<file path="src/rtl/branch_flag_unit.sv">
// NZCV flag register, conditional-jump resolver with a circular link stack,
// and a one-entry registered result stage with valid/ready handshake.
module branch_flag_unit #(
  parameter int          REG_WIDTH  = 16,
  parameter logic [3:0]  JMP_OPC    = 4'b1100,
  parameter logic [7:0]  CV_MASK    = 8'b1101_1110,
  parameter int          LINK_DEPTH = 4
) (
  input  logic                 clk,
  input  logic                 rst,
  input  logic                 in_valid,
  output logic                 in_ready,
  input  logic [REG_WIDTH-1:0] ins,
  input  logic [REG_WIDTH-1:0] immext,
  input  logic [REG_WIDTH-1:0] pc,
  input  logic                 alu_n,
  input  logic                 alu_z,
  input  logic                 alu_c,
  input  logic                 alu_v,
  input  logic                 flush,
  output logic                 out_valid,
  input  logic                 out_ready,
  output logic                 br_taken,
  output logic [REG_WIDTH-1:0] br_target,
  output logic [3:0]           flags,
  output logic                 stk_ovf,
  output logic                 stk_unf
);

  localparam int PTR_W = (LINK_DEPTH > 1) ? $clog2(LINK_DEPTH) : 1;
  localparam int CNT_W = $clog2(LINK_DEPTH + 1);

  // Handshake: a transfer into the unit happens when in_valid && in_ready;
  // a result leaves when out_valid && out_ready. The held result may be
  // replaced in the same cycle it is taken, giving one result per cycle.
  logic [3:0]           flags_q, flags_d;
  logic                 out_valid_q, out_valid_d;
  logic                 br_taken_q, br_taken_d;
  logic [REG_WIDTH-1:0] br_target_q, br_target_d;
  logic [REG_WIDTH-1:0] stk_mem_q [LINK_DEPTH];
  logic [PTR_W-1:0]     ptr_q, ptr_d;
  logic [CNT_W-1:0]     cnt_q, cnt_d;
  logic                 ovf_q, ovf_d;
  logic                 unf_q, unf_d;

  logic                 accept;
  logic                 is_alu;
  logic                 is_jmp;
  logic [3:0]           cond;
  logic                 cond_true;
  logic                 push_en;
  logic [PTR_W-1:0]     top_idx;
  logic [PTR_W-1:0]     nxt_idx;
  logic                 unused_ins;

  assign unused_ins = ^ins;

  assign in_ready = !flush && (!out_valid_q || out_ready);
  assign accept   = in_valid && in_ready;
  assign is_alu   = !ins[15];
  assign is_jmp   = (ins[15:12] == JMP_OPC);
  assign cond     = ins[11:8];

  // ptr_q is the next free slot; when full it also names the oldest entry.
  assign top_idx = (ptr_q == '0) ? PTR_W'(LINK_DEPTH - 1) : ptr_q - PTR_W'(1);
  assign nxt_idx = (ptr_q == PTR_W'(LINK_DEPTH - 1)) ? '0 : ptr_q + PTR_W'(1);

  always_comb begin
    cond_true = 1'b0;
    unique case (cond)
      4'h0: cond_true = 1'b1;
      4'h1: cond_true = 1'b0;
      4'h2: cond_true = flags_q[2];
      4'h3: cond_true = !flags_q[2];
      4'h4: cond_true = flags_q[1];
      4'h5: cond_true = !flags_q[1];
      4'h6: cond_true = flags_q[3];
      4'h7: cond_true = !flags_q[3];
      4'h8: cond_true = (flags_q[3] == flags_q[0]);
      4'h9: cond_true = (flags_q[3] != flags_q[0]);
      4'hA: cond_true = !flags_q[2] && (flags_q[3] == flags_q[0]);
      4'hB: cond_true = flags_q[2] || (flags_q[3] != flags_q[0]);
      4'hC: cond_true = flags_q[1] && !flags_q[2];
      4'hD: cond_true = !flags_q[1] || flags_q[2];
      default: cond_true = 1'b1;
    endcase
  end

  always_comb begin
    flags_d     = flags_q;
    br_taken_d  = br_taken_q;
    br_target_d = br_target_q;
    ptr_d       = ptr_q;
    cnt_d       = cnt_q;
    ovf_d       = ovf_q;
    unf_d       = unf_q;
    push_en     = 1'b0;
    if (accept && is_alu) begin
      flags_d[3:2] = {alu_n, alu_z};
      if (CV_MASK[ins[14:12]]) flags_d[1:0] = {alu_c, alu_v};
    end
    if (accept && is_jmp) begin
      br_taken_d  = cond_true;
      br_target_d = pc + immext;
      if (cond == 4'hE) begin
        push_en = 1'b1;
        ptr_d   = nxt_idx;
        if (cnt_q == CNT_W'(LINK_DEPTH)) ovf_d = 1'b1;
        else cnt_d = cnt_q + CNT_W'(1);
      end else if (cond == 4'hF) begin
        if (cnt_q == '0) begin
          br_target_d = '0;
          unf_d       = 1'b1;
        end else begin
          br_target_d = stk_mem_q[top_idx];
          ptr_d       = top_idx;
          cnt_d       = cnt_q - CNT_W'(1);
        end
      end
    end
    if (flush) out_valid_d = 1'b0;
    else if (accept && is_jmp) out_valid_d = 1'b1;
    else if (out_ready) out_valid_d = 1'b0;
    else out_valid_d = out_valid_q;
  end

  always_ff @(posedge clk or posedge rst) begin
    if (rst) begin
      flags_q     <= '0;
      out_valid_q <= 1'b0;
      br_taken_q  <= 1'b0;
      br_target_q <= '0;
      ptr_q       <= '0;
      cnt_q       <= '0;
      ovf_q       <= 1'b0;
      unf_q       <= 1'b0;
    end else begin
      flags_q     <= flags_d;
      out_valid_q <= out_valid_d;
      br_taken_q  <= br_taken_d;
      br_target_q <= br_target_d;
      ptr_q       <= ptr_d;
      cnt_q       <= cnt_d;
      ovf_q       <= ovf_d;
      unf_q       <= unf_d;
    end
  end

  always_ff @(posedge clk or posedge rst) begin
    if (rst) begin
      for (int i = 0; i < LINK_DEPTH; i++) stk_mem_q[i] <= '0;
    end else if (push_en) begin
      stk_mem_q[ptr_q] <= pc + REG_WIDTH'(1);
    end
  end

  assign out_valid = out_valid_q;
  assign br_taken  = br_taken_q;
  assign br_target = br_target_q;
  assign flags     = flags_q;
  assign stk_ovf   = ovf_q;
  assign stk_unf   = unf_q;

endmodule
</file>
<file path="config.mk">
export PLATFORM = ihp-sg13g2
export DESIGN_NAME = branch_flag_unit
export DESIGN_NICKNAME = d
export VERILOG_FILES = /design/src/rtl/branch_flag_unit.sv
export SDC_FILE = /design/constraint.sdc
export NUM_CORES = 1
export LEC_CHECK = 0
export CORE_MARGIN = 22
export CORE_UTILIZATION = 33
export DETAILED_ROUTE_END_ITERATION = 10
export DONT_BUFFER_PORTS = 1
export PLACE_DENSITY = 0.57
export SLEW_MARGIN = 20
export SYNTH_ARGS = -nofsm -noshare
export SYNTH_HDL_FRONTEND = slang
export SYNTH_SLANG_ARGS = --single-unit
</file>
<file path="constraint.sdc">
create_clock -name clk -period 6.2 [get_ports clk]
set_clock_uncertainty 0.05 [all_clocks]
set_input_delay 1.24 -clock clk [delete_from_list [all_inputs] [get_ports clk]]
set_output_delay 1.24 -clock clk [all_outputs]
set_load 0.02 [all_outputs]
</file>
Word level (Yosys, flattened, before mapping)

Memory sizes are Yosys's and may differ from the RTL's.
Cells that the tools add are included.

ROM bits: 8
Input port bits: 57
Memories: 1
Register bits after elaboration: 93
Output and inout bits: 25

Magnitude comparators: 4
Muxes and demuxes: 25
Reduce and logical (&&, ||, !) cells: 25
Equality and inequality tests: 22
Bitwise logic cells: 3
Add/subtract/negate cells: 6

Memory list:

| memory          | depth | bits a word | rd ports | clocked after memory_dff | write ports | line | text |
|---|---|---|---|---|---|---|---|
| (no name shown) | 8     | 1           | 1        | 0                        | 0           | 100  | `if (CV_MASK[ins[14:12]]) flags_d[1:0] = {alu_c, alu_v};` |

Operators by type and width:

| cell                    | number |
|---|---|
| $mux W16                | 6 |
| $bwmux W64              | 1 |
| $eq A4 B4 Y1 const B    | 9 |
| $bmux W16 S2            | 1 |
| $demux W16 S2           | 1 |
| $add A16 B1 Y16 const B | 1 |
| $add A16 B16 Y16        | 1 |
| $eq A4 B3 Y1 const B    | 4 |
| $pmux W1 S13            | 1 |
| $mux W3                 | 4 |
| $mux W2                 | 5 |
| $eq A4 B2 Y1 const B    | 2 |
| $reduce_and A4 Y1       | 2 |
| $logic_and A1 B1 Y1     | 7 |
| $ge A3 B3 Y1 const B    | 2 |
| $logic_not A1 Y1        | 6 |
| $mux W1                 | 6 |
| $not A2 Y3              | 2 |
| $reduce_and A3 Y1       | 2 |
| $eq A4 B1 Y1 const B    | 1 |
| $lt A3 B4 Y1 const B    | 1 |
| $ne A2 B2 Y1 const B    | 2 |
| $add A3 B1 Y3 const B   | 1 |
| $eq A3 B3 Y1 const B    | 1 |
| other kinds (14)        | 16 |

Longest topological paths before layout

Gate-level depths: netlist of run 1.

Depth after elaboration: 9
Gate-level depth with buffers: 12

Worst setup path after synthesis of run 1

OpenSTA, ideal clock, no wires.

Path kind: in2reg
Start: in pc[1]
End: reg stk_mem_q[15] (netlist name)
Cell stages on the path: 12
Setup time: 122 ps
Buffers on the path: 2
Setup slack: 3367 ps
Arrival time: 2661 ps
Path through: buf_8 > nand3_1 > nor2_2 > and3_2 > and3_2 > and2_2 > and3_1 > buf_4 > nand4_1 > or2_1 > xnor2_1 > mux2_1

Longest elaborated chain between the ends: 2

RTL lines:

| what                          | line | text |
|---|---|---|
| start, declared               | 15   | `input logic [REG_WIDTH-1:0] pc,` |
| $add A16 B1 Y16               | 153  | `stk_mem_q[ptr_q] <= pc + REG_WIDTH'(1);` |
| $bwmux W64                    | 153  |  |
| end signal, assigned by index | 153  |  |
| end, declared                 | 40   | `logic [REG_WIDTH-1:0] stk_mem_q [LINK_DEPTH];` |

No other way between the ends.
A chain may end at the register's enable or synchronous reset.

Worst setup path in the final report of run 1

Start: in out_ready
End: reg stk_mem_q[37] (netlist name)

Longest elaborated chain between the ends: 5

RTL lines:

| what                | line | text |
|---|---|---|
| start, declared     | 22   | `input logic out_ready,` |
| $logic_or A1 B1 Y1  | 58   | `assign in_ready = !flush && (!out_valid_q \|\| out_ready);` |
| $logic_and A1 B1 Y1 | 58   |  |
| net in_ready        | 12   | `output logic in_ready,` |
| $logic_and A1 B1 Y1 | 59   | `assign accept = in_valid && in_ready;` |
| $logic_and A1 B1 Y1 | 102  | `if (accept && is_jmp) begin` |
| $mux W1             | 102  |  |

The timed path passes the listed nets, and every way through them passes these cells.

==> summary.md, run 1 <==
| Metric | Value |
|---|---|
| Post-synthesis mux area share | `0.1355` |
| Compound-gate portion of the synthesized area | `0.1153` |
| Nets | `611` |
| Chip width | `215.7 um` |
| Post-synthesis xor/xnor area fraction | `0.07315` |
| Initial core utilization | `0.3336` |
| # IOs | `82` |
| Reg power frac | `0.570` |
| Seq cells post-synth | `93` |
| Clock Power Share | `0.358` |
| Residual DRC | `0` |
| Post-CTS Resized | `0` |
| Reg area | `0.004556 mm2` |
| Global-route wire length before repair | `29.01 mm` |
| Comb power frac | `0.072` |
| Clk sinks | `93` |
| Gate Count Post-Synth | `534` |
| Cts-stage hold buffer count | `0` |
| Sw Ratio | `0.1787` |
| Worst-Margin Slew | `0.7044 ns` |
| CP Capture Type | `flip-flop` |
| GRT overflow | `0` |
| Routed wl Metal3 | `9.060 mm` |
| Metal4 WL | `261 um` |
| Pwr dens | `154.6 mW/mm2` |
| Psw | `0.2831 mW` |
| Slew headroom | `0.7191` |
| Highest metal used | `Metal4` |
| Fin cells | `555` |
| Setup-failing EPs final | `0` |
| VDD IR-drop max | `0.001177 V` |
| Worst EP required | `6.33 ns` |
| Fill cells | `1855` |
| Setup TNS | `0 ns` |
| First-pass DRT Iterations | `4` |
| Tcrit/Tclk final | `0.5523` |
| CTS Buf Count | `17` |
| Maxcap violations | `0` |
| Hold WC Path Type | `reg2reg` |
| Lkg Pwr | `1234 nW` |
| Post-synthesis simple-gate area fraction | `0.1403` |
| Die Y | `215.7 um` |
| Die area | `0.04651 mm2` |
| Post-DR wirelength/cell | `34.64 um` |
| Crit Path Class | `in2reg` |
| Tmin final | `3.424 ns` |
| Placer Congestion | `0.4966` |
| Largest net degree at the start of global routing | `17` |
| Main synth FF type | `dfrbpq_1` |
| Yosys warns | `1` |
| RSZ-0062 raised after global routing | `no` |
| Largest family of logic cells by synthesized area | `simple AND/OR/NAND/NOR gates` |
| Number of global-route vias before repair | `3990` |
| Post-DP HPWL | `15.24 mm` |
| Post-CTS Setup Inserts | `0` |
| Fmax | `0.2920 GHz` |
| Area share of the largest cell type after synthesis | `0.4686` |
| Top cells by count, synth | `dfrbpq_1, nor2_1, nand2_1` |
| Hold Path Stages | `2` |
| Post-synth cell types | `37` |
| Core Area | `0.02915 mm2` |
| Startpoint types | `input pin` |
| Synth Area per Inst | `18.21 um2` |
| Slowest CP cell | `nor3_1` |
| Row count | `45` |
| Core Util, Final | `0.3516` |
| Max incr delay on CP | `0.59 ns` |
| CTS tree | `done` |
| Placed cells | `535` |
| Initial DRC count | `161` |
| GRT Util Overall | `0.05658` |
| Hold violation count in the final report | `0` |
| Synth top area cells | `dfrbpq_1, mux2_1, mux4_1` |
| Layout overhead on the synthesized area | `5.392%` |
| Tot Pwr | `1.585 mW` |
| Cell type with the highest aggregate area in the netlist | `dfrbpq_1` |
| Port Buffer Count | `0` |
| Clk Latency, worst-skew pair | `0.30 ns` |
| Initial antenna violation count | `0` |
| Routed Antenna Nets | `0` |
| Routed vias | `3857` |
| Cell Int Power | `1.300 mW` |
| Metal2 WL | `9.901 mm` |
| Final hold slack | `0.2346 ns` |
| Area after DPL | `0.009482 mm2` |
| H-tree depth | `4` |
| Tapcells | `0` |
| Pre-CTS setup slack | `2.377 ns` |
| Clk pin slew, worst setup/hold paths | `0.03 ns` |
| Worst Path Max Fanout | `8` |
| Routed vias/inst | `6.950` |
| CTS root buf | `buf_8` |
| Crit path DAT | `3.55 ns` |
| Seq/Total Area, Yosys | `0.4686` |
| Crit-path cells | `nand2b_1, nor2b_1, nand2_1, nor4_1, nand2_1, nor3_1, buf_1, buf_1, mux2_1` |
| Final max-slew violation count | `0` |
| Mapped Area | `0.009723 mm2` |
| Failing checks | `max-fanout violations` |
| Ant. Diodes | `0` |
| Clk buf depth | `2` |
| Reg2Reg Depth | `9` |
| Multi-input logic area | `0.004514 mm2` |
| Fin worst setup slack | `2.776 ns` |
| Share of layout cells above drive strength 1 | `0.05045` |
| Syn nets | `591` |
| Pins over their fanout limit | `1` |
| Status | `finished with violations` |
| Fin area | `0.01025 mm2` |
| Leading cell type by number of instances after synthesis | `dfrbpq_1` |
| DRT Wirelength | `19.22 mm` |
-- cell families after synthesis --
family | after synthesis
buffers and inverters | 60
AO/OA/AOI/OAI | 114
flip-flops | 93
multiplexers | 55
AND/OR/NAND/NOR | 163
XOR/XNOR | 49
-- cells in the final DEF (no fill, tap or decap) --
master / synthesis / final
nand2b_1: 4 / 4
nor2_2: 2 / 2
nor4_2: 1 / 1
dfrbpq_1: 93 / 93
nand3_1: 11 / 11
xnor2_1: 32 / 32
or4_1: 1 / 1
and4_1: 1 / 1
a221oi_1: 6 / 6
nor4_1: 2 / 2
mux4_1: 16 / 16
or3_1: 2 / 2
and2_1: 6 / 6
a21oi_2: 2 / 2
and3_2: 2 / 2
mux2_1: 39 / 39
or2_1: 10 / 10
o21ai_1: 39 / 39
buf_8: 8 / 1
a22oi_1: 18 / 18
buf_1: 20 / 44
nor3_1: 10 / 10
nor3_2: 1 / 1
nand4_1: 2 / 2
nor2b_1: 2 / 2
buf_16: 1 / 16
xor2_1: 17 / 17
nor2_1: 51 / 51
inv_1: 17 / 20
a21o_1: 3 / 3
or2_2: 1 / 1
nand2_1: 50 / 50
and2_2: 2 / 2
and3_1: 2 / 2
a21oi_1: 46 / 46
-- per-layer routing --
metal | vias to the layer above | GRT usage
Metal5 | - | 0
Metal4 | 0 | 0.0008734
Metal3 | 54 | 0.09359
Metal2 | 1828 | 0.1366
Metal1 | 1975 | -
-- sequential cells by signal (all words and copies together), names as in the netlist --
register and count:
br_taken 1, br_target 16, cnt_q 3, flags 4, out_valid 1, ptr_q 2, stk_mem_q 64, stk_ovf 1
stk_unf 1
-- path summary, 6_finish.rpt --
| path | slack, ns | start | end |
|---|---|---|---|
| setup / recovery | 2.78 | out_ready | stk_mem_q[37] |
| hold / removal | 0.23 | stk_mem_q[4] | stk_mem_q[4] |
| setup reg to reg | 3.48 | out_valid | stk_mem_q[37] |
| hold reg to reg | 0.23 | stk_mem_q[4] | stk_mem_q[4] |
| max in group asynchronous | 3.88 | rst | stk_mem_q[42] |
| min in group asynchronous | 1.20 | rst | stk_mem_q[47] |
-- area by class of cell --
cell class | count | share of cell area
clock inverters | 3 | 0.001593
multi-input cells | 381 | 0.4405
flip-flops and latches | 93 | 0.4446
repair buffers | 44 | 0.03116
inverters | 17 | 0.009030
clock buffers | 17 | 0.07312
-- worst max-delay path, delay by kind of cell --
family	cells	cell delay (ns)
mux	1	0.21
buf+inv	2	0.48
simple gates	6	1.60
-- power groups by stage --
stage               Combinational (mW)  Sequential [mW]  Clock (mW)
floorplan                        0.102            0.901           0
global placement                 0.112            0.912           0
detailed placement               0.114            0.912           0
CTS                              0.114            0.905       0.574
global route                     0.127            0.908       0.596
finish                           0.114            0.903       0.568
No activity file was read; power rests on OpenSTA's default activity.
==> run 2: changes to the inputs <==
ABC_AREA = 1   (was default)
clock period = 3.4 ns   (was 6.2 ns; I/O delays follow)
==> summary.md, run 2 <==
| Metric | Value |
|---|---|
| Setup-failing EPs final | `0 (unchanged)` |
| Tcrit/Tclk final | `0.7063` |
| Initial core utilization | `0.3380 (+0.004402)` |
| Most frequent cells in the layout | `dfrbpq_1, inv_1, a21oi_1` |
| Placer Congestion | `0.5310 (+6.9%)` |
| Placed cells | `606 (+13%)` |
| Gate Count Post-Synth | `585 (+9.6%)` |
| Clk Latency, worst-skew pair | `0.30 ns (about the same)` |
| Post-synthesis simple-gate area fraction | `0.1897 (+0.04937)` |
| Die Y | `210.0 um (-2.6%)` |
| Status | `finished with violations` |
| Largest net degree at the start of global routing | `17 (unchanged)` |
| Reg area | `0.004556 mm2 (unchanged)` |
| GRT overflow | `0 (unchanged)` |
| Fin cells | `626 (+13%)` |
| Initial antenna violation count | `0 (unchanged)` |
| Post-CTS Resized | `0 (unchanged)` |
| Share of layout cells above drive strength 1 | `0.07508 (+0.02463)` |
| Mapped Area | `0.009097 mm2 (-6.4%)` |
| Crit path DAT | `2.52 ns (-1.03 ns)` |
| Routed Antenna Nets | `0 (unchanged)` |
| Cell type with the highest aggregate area in the netlist | `dfrbpq_1` |
| Nets | `682 (+12%)` |
| Post-DR wirelength/cell | `29.54 um (-15%)` |
| Number of global-route vias before repair | `4250 (+6.5%)` |
| Worst EP required | `3.52 ns (-2.81 ns)` |
| Seq cells post-synth | `93 (unchanged)` |
| Post-DP HPWL | `14.99 mm (-1.6%)` |
| Layout overhead on the synthesized area | `9.673%` |
| Area share of the largest cell type after synthesis | `0.5009 (+0.03230)` |
| Worst-Margin Slew | `0.3558 ns (-0.3486 ns)` |
| Multi-input logic area | `0.003934 mm2 (-13%)` |
| Fmax | `0.4164 GHz` |
| Cts-stage hold buffer count | `0 (unchanged)` |
| Clk buf depth | `2 (unchanged)` |
| VDD IR-drop max | `0.002627 V (+120%)` |
| Pins over their fanout limit | `1 (unchanged)` |
| Maxcap violations | `0 (unchanged)` |
| CP Capture Type | `flip-flop` |
| Yosys warns | `1 (unchanged)` |
| Port Buffer Count | `0 (unchanged)` |
| Pre-CTS setup slack | `0.6622 ns (-1.714 ns)` |
| Tmin final | `2.402 ns` |
| RSZ-0062 raised after global routing | `no` |
| Synth top area cells | `dfrbpq_1, a21oi_1, a22oi_1` |
| Post-synthesis mux area share | `0.05186 (-0.08362)` |
| Biggest register | `stk_mem_q` |
| Ant. Diodes | `0 (unchanged)` |
| Most common cell after layout, fill and taps aside | `dfrbpq_1` |
| Failing checks | `max-fanout violations` |
| Startpoint types | `input pin` |
| Final max-slew violation count | `0 (unchanged)` |
| Residual DRC | `0 (unchanged)` |
| Leading cell type by number of instances after synthesis | `dfrbpq_1` |
| Top cells by count, synth | `dfrbpq_1, inv_1, a21oi_1` |
| Row count | `43 (-4.4%)` |
| Worst setup path startpoint | `immext[0]` |
| Initial DRC count | `136 (-16%)` |
| Main synth FF type | `dfrbpq_1` |
| Chip width | `210.0 um (-2.6%)` |
| CTS tree | `done` |
| Synth Area per Inst | `15.55 um2 (-15%)` |
| Number of flip-flops in the largest register | `64 (unchanged)` |
| Fin worst setup slack | `0.9984 ns (-1.777 ns)` |
| Post-synth cell types | `27 (-27%)` |
| Setup TNS | `0 ns (unchanged)` |
| Clk sinks | `93 (unchanged)` |
| Compound-gate portion of the synthesized area | `0.1508 (+0.03556)` |
| Slew headroom | `0.8581 (+0.1390)` |
| Routed vias | `4059 (+5.2%)` |
| Pwr dens | `282.2 mW/mm2 (+82%)` |
| Post-synthesis xor/xnor area fraction | `0.03990 (-0.03326)` |
| Die area | `0.04411 mm2 (-5.1%)` |
| Crit Path Class | `in2reg` |
| DRT Wirelength | `18.49 mm (-3.8%)` |
| Largest family of logic cells by synthesized area | `simple AND/OR/NAND/NOR gates` |
| Routed vias/inst | `6.484 (-6.7%)` |
| # IOs | `82 (unchanged)` |
| Lkg Pwr | `1106 nW (-10%)` |
| Worst Hold Launch | `stk_mem_q[46]` |
| Hold WC Path Type | `reg2reg` |
| Syn nets | `642 (+8.6%)` |
| Core Area | `0.02692 mm2 (-7.7%)` |
| Fill cells | `1715 (-7.5%)` |
| R2R Path Start | `out_valid` |
| Seq/Total Area, Yosys | `0.5009 (+0.03230)` |
| Worst Path Max Fanout | `3 (-5)` |
| First-pass DRT Iterations | `4 (unchanged)` |
| CTS root buf | `buf_8` |
| Tapcells | `0 (unchanged)` |
| H-tree depth | `4 (unchanged)` |
| CTS Buf Count | `17 (unchanged)` |
| Post-CTS Setup Inserts | `0 (unchanged)` |
| Hold violation count in the final report | `0 (unchanged)` |
| Clk pin slew, worst setup/hold paths | `0.03 ns (about the same)` |
| GRT Util Overall | `0.05737 (+0.0007838)` |
| Global-route wire length before repair | `28.74 mm (-0.94%)` |
-- run 2: cell types whose count changed after synthesis, moves of 11 or more --
| cell | change |
|---|---|
| mux2_1 | -13 |
| nand2_2 | +13 |
| a21oi_1 | +23 |
| mux4_1 | -16 |
| xor2_1 | -11 |
| xnor2_1 | -13 |
| nor2_1 | +11 |
| a22oi_1 | +27 |
| inv_1 | +55 |
| o21ai_1 | -15 |
| nand2_1 | +14 |
-- run 2: path summary, 6_finish.rpt --
check                                end  slack, ns  cells past startpoint
min in group asynchronous  stk_mem_q[35]       0.69                      1
max in group asynchronous  stk_mem_q[31]       1.90                      4
setup / recovery           br_target[15]        1.0                     20
hold / removal             stk_mem_q[46]       0.24                      2
hold reg to reg            stk_mem_q[46]       0.24                      2
setup reg to reg           stk_mem_q[13]       1.33                     11
-- run 2: layer usage --
metal	wire length [um]	GRT usage	vias to the layer above
Metal1	-	-	2105
Metal2	9479	0.1340	1881
Metal3	8659	0.09817	73
Metal4	353	0.001101	0
Metal5	0	0	-
-- run 2: cells by family after synthesis --
logic type	count (synthesis)
XOR/XNOR	25
buffers and inverters	96
AO/OA/AOI/OAI	141
AND/OR/NAND/NOR	204
flip-flops	93
multiplexers	26
-- run 2: worst max-delay path: stages --
cell and delay (ns):
nand2_2 0.06, o21ai_1 0.19, nand2_2 0.08, nand2_2 0.06, nand2_2 0.06, nand3_1 0.10
nand3_1 0.18, nand2_2 0.07, nand3_1 0.12, nand2_2 0.06, nand3_1 0.12, nand2_2 0.05
nand3_1 0.11, nand2_2 0.05, nand3_1 0.11, nand2_2 0.06, nand2_2 0.05, nand2_2 0.03
nand3_1 0.18, a21oi_2 0.10
-- run 2: power breakdown --
part	internal (mW)	switching (mW)	total (mW)
registers	1.55	0.0643	1.61
logic	0.0650	0.104	0.169
clock network	0.706	0.327	1.03
-- run 2: area by class of cell --
type,instances,area share
Clock buffer,17,0.07510
Clock inverter,3,0.001637
Inverter,73,0.04001
Multi-Input combinational cell,396,0.3943
Sequential cell,93,0.4566
Timing Repair Buffer,44,0.03237
-- run 2: per-stage QoR --
step | total power [mW] | area (um2) | hold WS (ns) | utilization
floorplan | 1.746 | 9097 | 0.2182 | -
global placement | 1.794 | 9212 | 0.2287 | 0.3422
detailed placement | 1.799 | 9212 | 0.2323 | 0.3422
CTS | 2.836 | 9977 | 0.2414 | 0.3707
global route | 2.899 | 9977 | 0.2530 | 0.3707
finish | 2.815 | 9977 | 0.2396 | 0.3707
==> run 3: changes to the inputs <==
ABC_AREA = 0   (was 1)
clock period = 2.21 ns   (was 3.4 ns; I/O delays follow)
==> summary.md, run 3 (synthesis results as in run 1) <==
| Metric | Value |
|---|---|
| Status | `finished with violations` |
| Failing checks | `max-fanout violations` |
| Tcrit/Tclk final | `0.8614` |
| Post-CTS Resized | `0 (unchanged)` |
| Nets | `623 (-8.7%)` |
| Worst EP required | `2.33 ns (-1.19 ns)` |
| Pins over their fanout limit | `1 (unchanged)` |
| R2R Path End | `stk_mem_q[48]` |
| Most common cell after layout, fill and taps aside | `dfrbpq_1` |
| Setup TNS | `0 ns (unchanged)` |
| Residual DRC | `0 (unchanged)` |
| Final max-slew violation count | `0 (unchanged)` |
| GRT Util Overall | `0.05652 (-0.0008475)` |
| Tapcells | `0 (unchanged)` |
| Crit path DAT | `2.02 ns (-0.50 ns)` |
| Chip width | `215.7 um (+2.7%)` |
| Port Buffer Count | `0 (unchanged)` |
| Routed vias/inst | `6.841 (+5.5%)` |
| Pwr dens | `429.6 mW/mm2 (+52%)` |
| Reg2Reg Depth | `11 (unchanged)` |
| RSZ-0062 raised after global routing | `no` |
| Final hold slack | `0.1701 ns (-0.06952 ns)` |
| Fmax | `0.5253 GHz` |
| Ant. Diodes | `0 (unchanged)` |
| Fin cells | `567 (-9.4%)` |
| Most frequent cells in the layout | `dfrbpq_1, nor2_1, nand2_1` |
| Initial DRC count | `117 (-14%)` |
| Slew headroom | `0.8487 (-0.009444)` |
| R2R Path Start | `out_valid` |
| Startpoint types | `flip-flop` |
| Global-route wire length before repair | `28.98 mm (+0.85%)` |
| Routed Antenna Nets | `0 (unchanged)` |
| Clk Latency, worst-skew pair | `0.30 ns (about the same)` |
| Cts-stage hold buffer count | `0 (unchanged)` |
| Largest net degree at the start of global routing | `17 (unchanged)` |
| Lkg Pwr | `1232 nW (+11%)` |
| Post-DR wirelength/cell | `33.79 um (+14%)` |
| Post-DP HPWL | `15.39 mm (+2.6%)` |
| DRT Wirelength | `19.16 mm (+3.6%)` |
| Hold WC Path Type | `in2reg` |
| Worst setup path startpoint | `out_valid` |
| Number of global-route vias before repair | `4022 (-5.4%)` |
| Die area | `0.04651 mm2 (+5.4%)` |
| Pre-CTS setup slack | `0.07223 ns (-0.5899 ns)` |
| VDD IR-drop max | `0.01074 V (+310%)` |
| Placed cells | `547 (-9.7%)` |
| CTS Buf Count | `17 (unchanged)` |
| Number of flip-flops in the largest register | `64 (unchanged)` |
| Fill cells | `1828 (+6.6%)` |
| Worst Path Max Fanout | `7 (+4)` |
| Crit path to | `stk_mem_q[48]` |
| GRT overflow | `0 (unchanged)` |
| CTS tree | `done` |
| R2R Setup Slk | `0.31 ns (-1.02 ns)` |
| Row count | `45 (+4.7%)` |
| # IOs | `82 (unchanged)` |
| CTS root buf | `buf_8` |
| Crit Path Class | `reg2reg` |
| Maxcap violations | `0 (unchanged)` |
| Worst-Margin Slew | `0.3795 ns (+0.02368 ns)` |
| Share of layout cells above drive strength 1 | `0.06349 (-0.01159)` |
| Placer Congestion | `0.4964 (-6.5%)` |
| Die Y | `215.7 um (+2.7%)` |
| Initial antenna violation count | `0 (unchanged)` |
| First-pass DRT Iterations | `4 (unchanged)` |
| Layout overhead on the synthesized area | `6.437%` |
| Fin worst setup slack | `0.3064 ns (-0.6921 ns)` |
| Clk sinks | `93 (unchanged)` |
| Clk pin slew, worst setup/hold paths | `0.03 ns (about the same)` |
| Hold violation count in the final report | `0 (unchanged)` |
| Core Area | `0.02915 mm2 (+8.3%)` |
| Routed vias | `3879 (-4.4%)` |
| Setup-failing EPs final | `0 (unchanged)` |
| Post-CTS Setup Inserts | `0 (unchanged)` |
| CP Capture Type | `flip-flop` |
| Tot Pwr | `4.446 mW (+58%)` |
| Biggest register | `stk_mem_q` |
| H-tree depth | `4 (unchanged)` |
| Tmin final | `1.904 ns` |
| Initial core utilization | `0.3336 (-0.004402)` |
| Clk buf depth | `2 (unchanged)` |
-- run 3: cell types whose count changed in the layout (fill, tap and decap cells not counted), sizes merged, moves of 13 or more --
| cell | previous run | this run |
|---|---|---|
| nand2b | 17 | 4 |
| a22oi | 45 | 18 |
| xnor2 | 19 | 32 |
| nand2 | 77 | 50 |
| nor2 | 70 | 53 |
| mux4 | 0 | 16 |
| a21oi | 70 | 48 |
| mux2 | 26 | 39 |
| inv | 76 | 20 |
| o21ai | 24 | 39 |
-- run 3: metal layers --
metal   track usage  vias up  wire length [um]
Metal3      0.09216       56              8991
Metal5            0        -                 0
Metal4    0.0004852        0               327
Metal1            -     2006                 -
Metal2       0.1386     1817              9842
-- run 3: cell type report --
cell class / count / area [um2] / share of cell area
multi-input cells: 381 / 4514 / 0.4362
clock buffers: 17 / 749.3 / 0.07241
inverters: 17 / 94.35 / 0.009116
repair buffers: 56 / 419.1 / 0.04050
clock inverters: 3 / 16.33 / 0.001578
flip-flops and latches: 93 / 4556 / 0.4402
-- run 3: report_power, final --
group	internal (mW)	total, mW	switching (mW)
clock network	1.09	1.59	0.500
logic	0.152	0.324	0.171
registers	2.41	2.54	0.122
total	3.65	4.45	0.793
-- run 3: metrics by stage --
step,util,cell area (um2)
finish,0.3551,10350
global route,0.3551,10350
CTS,0.3551,10350
detailed placement,0.3288,9584
global placement,0.3288,9584
floorplan,-,9725
-- run 3: worst min path at each step --
stage	startpoint	end	slack [ns]	depth (start not counted)
final	pc[0]	stk_mem_q[32]	0.17	1
after global placement	stk_mem_q[4]	stk_mem_q[4]	0.22	2
after global routing	pc[0]	stk_mem_q[32]	0.16	1
after CTS	pc[0]	stk_mem_q[32]	0.16	1
after detailed placement	stk_mem_q[19]	stk_mem_q[19]	0.23	2
after floorplan	stk_mem_q[0]	stk_mem_q[0]	0.21	2
-- run 3: worst max-delay path, cell delays in order, from the launching register on --
cell and delay, ns:
dfrbpq_1 0.22, nand2b_1 0.08, nor2b_1 0.13, nand2_1 0.11, nor4_1 0.16, buf_2 0.15, nand2_1 0.12, nor3_1 0.25
buf_1 0.20, buf_1 0.18, nor2_1 0.06, a21oi_1 0.06
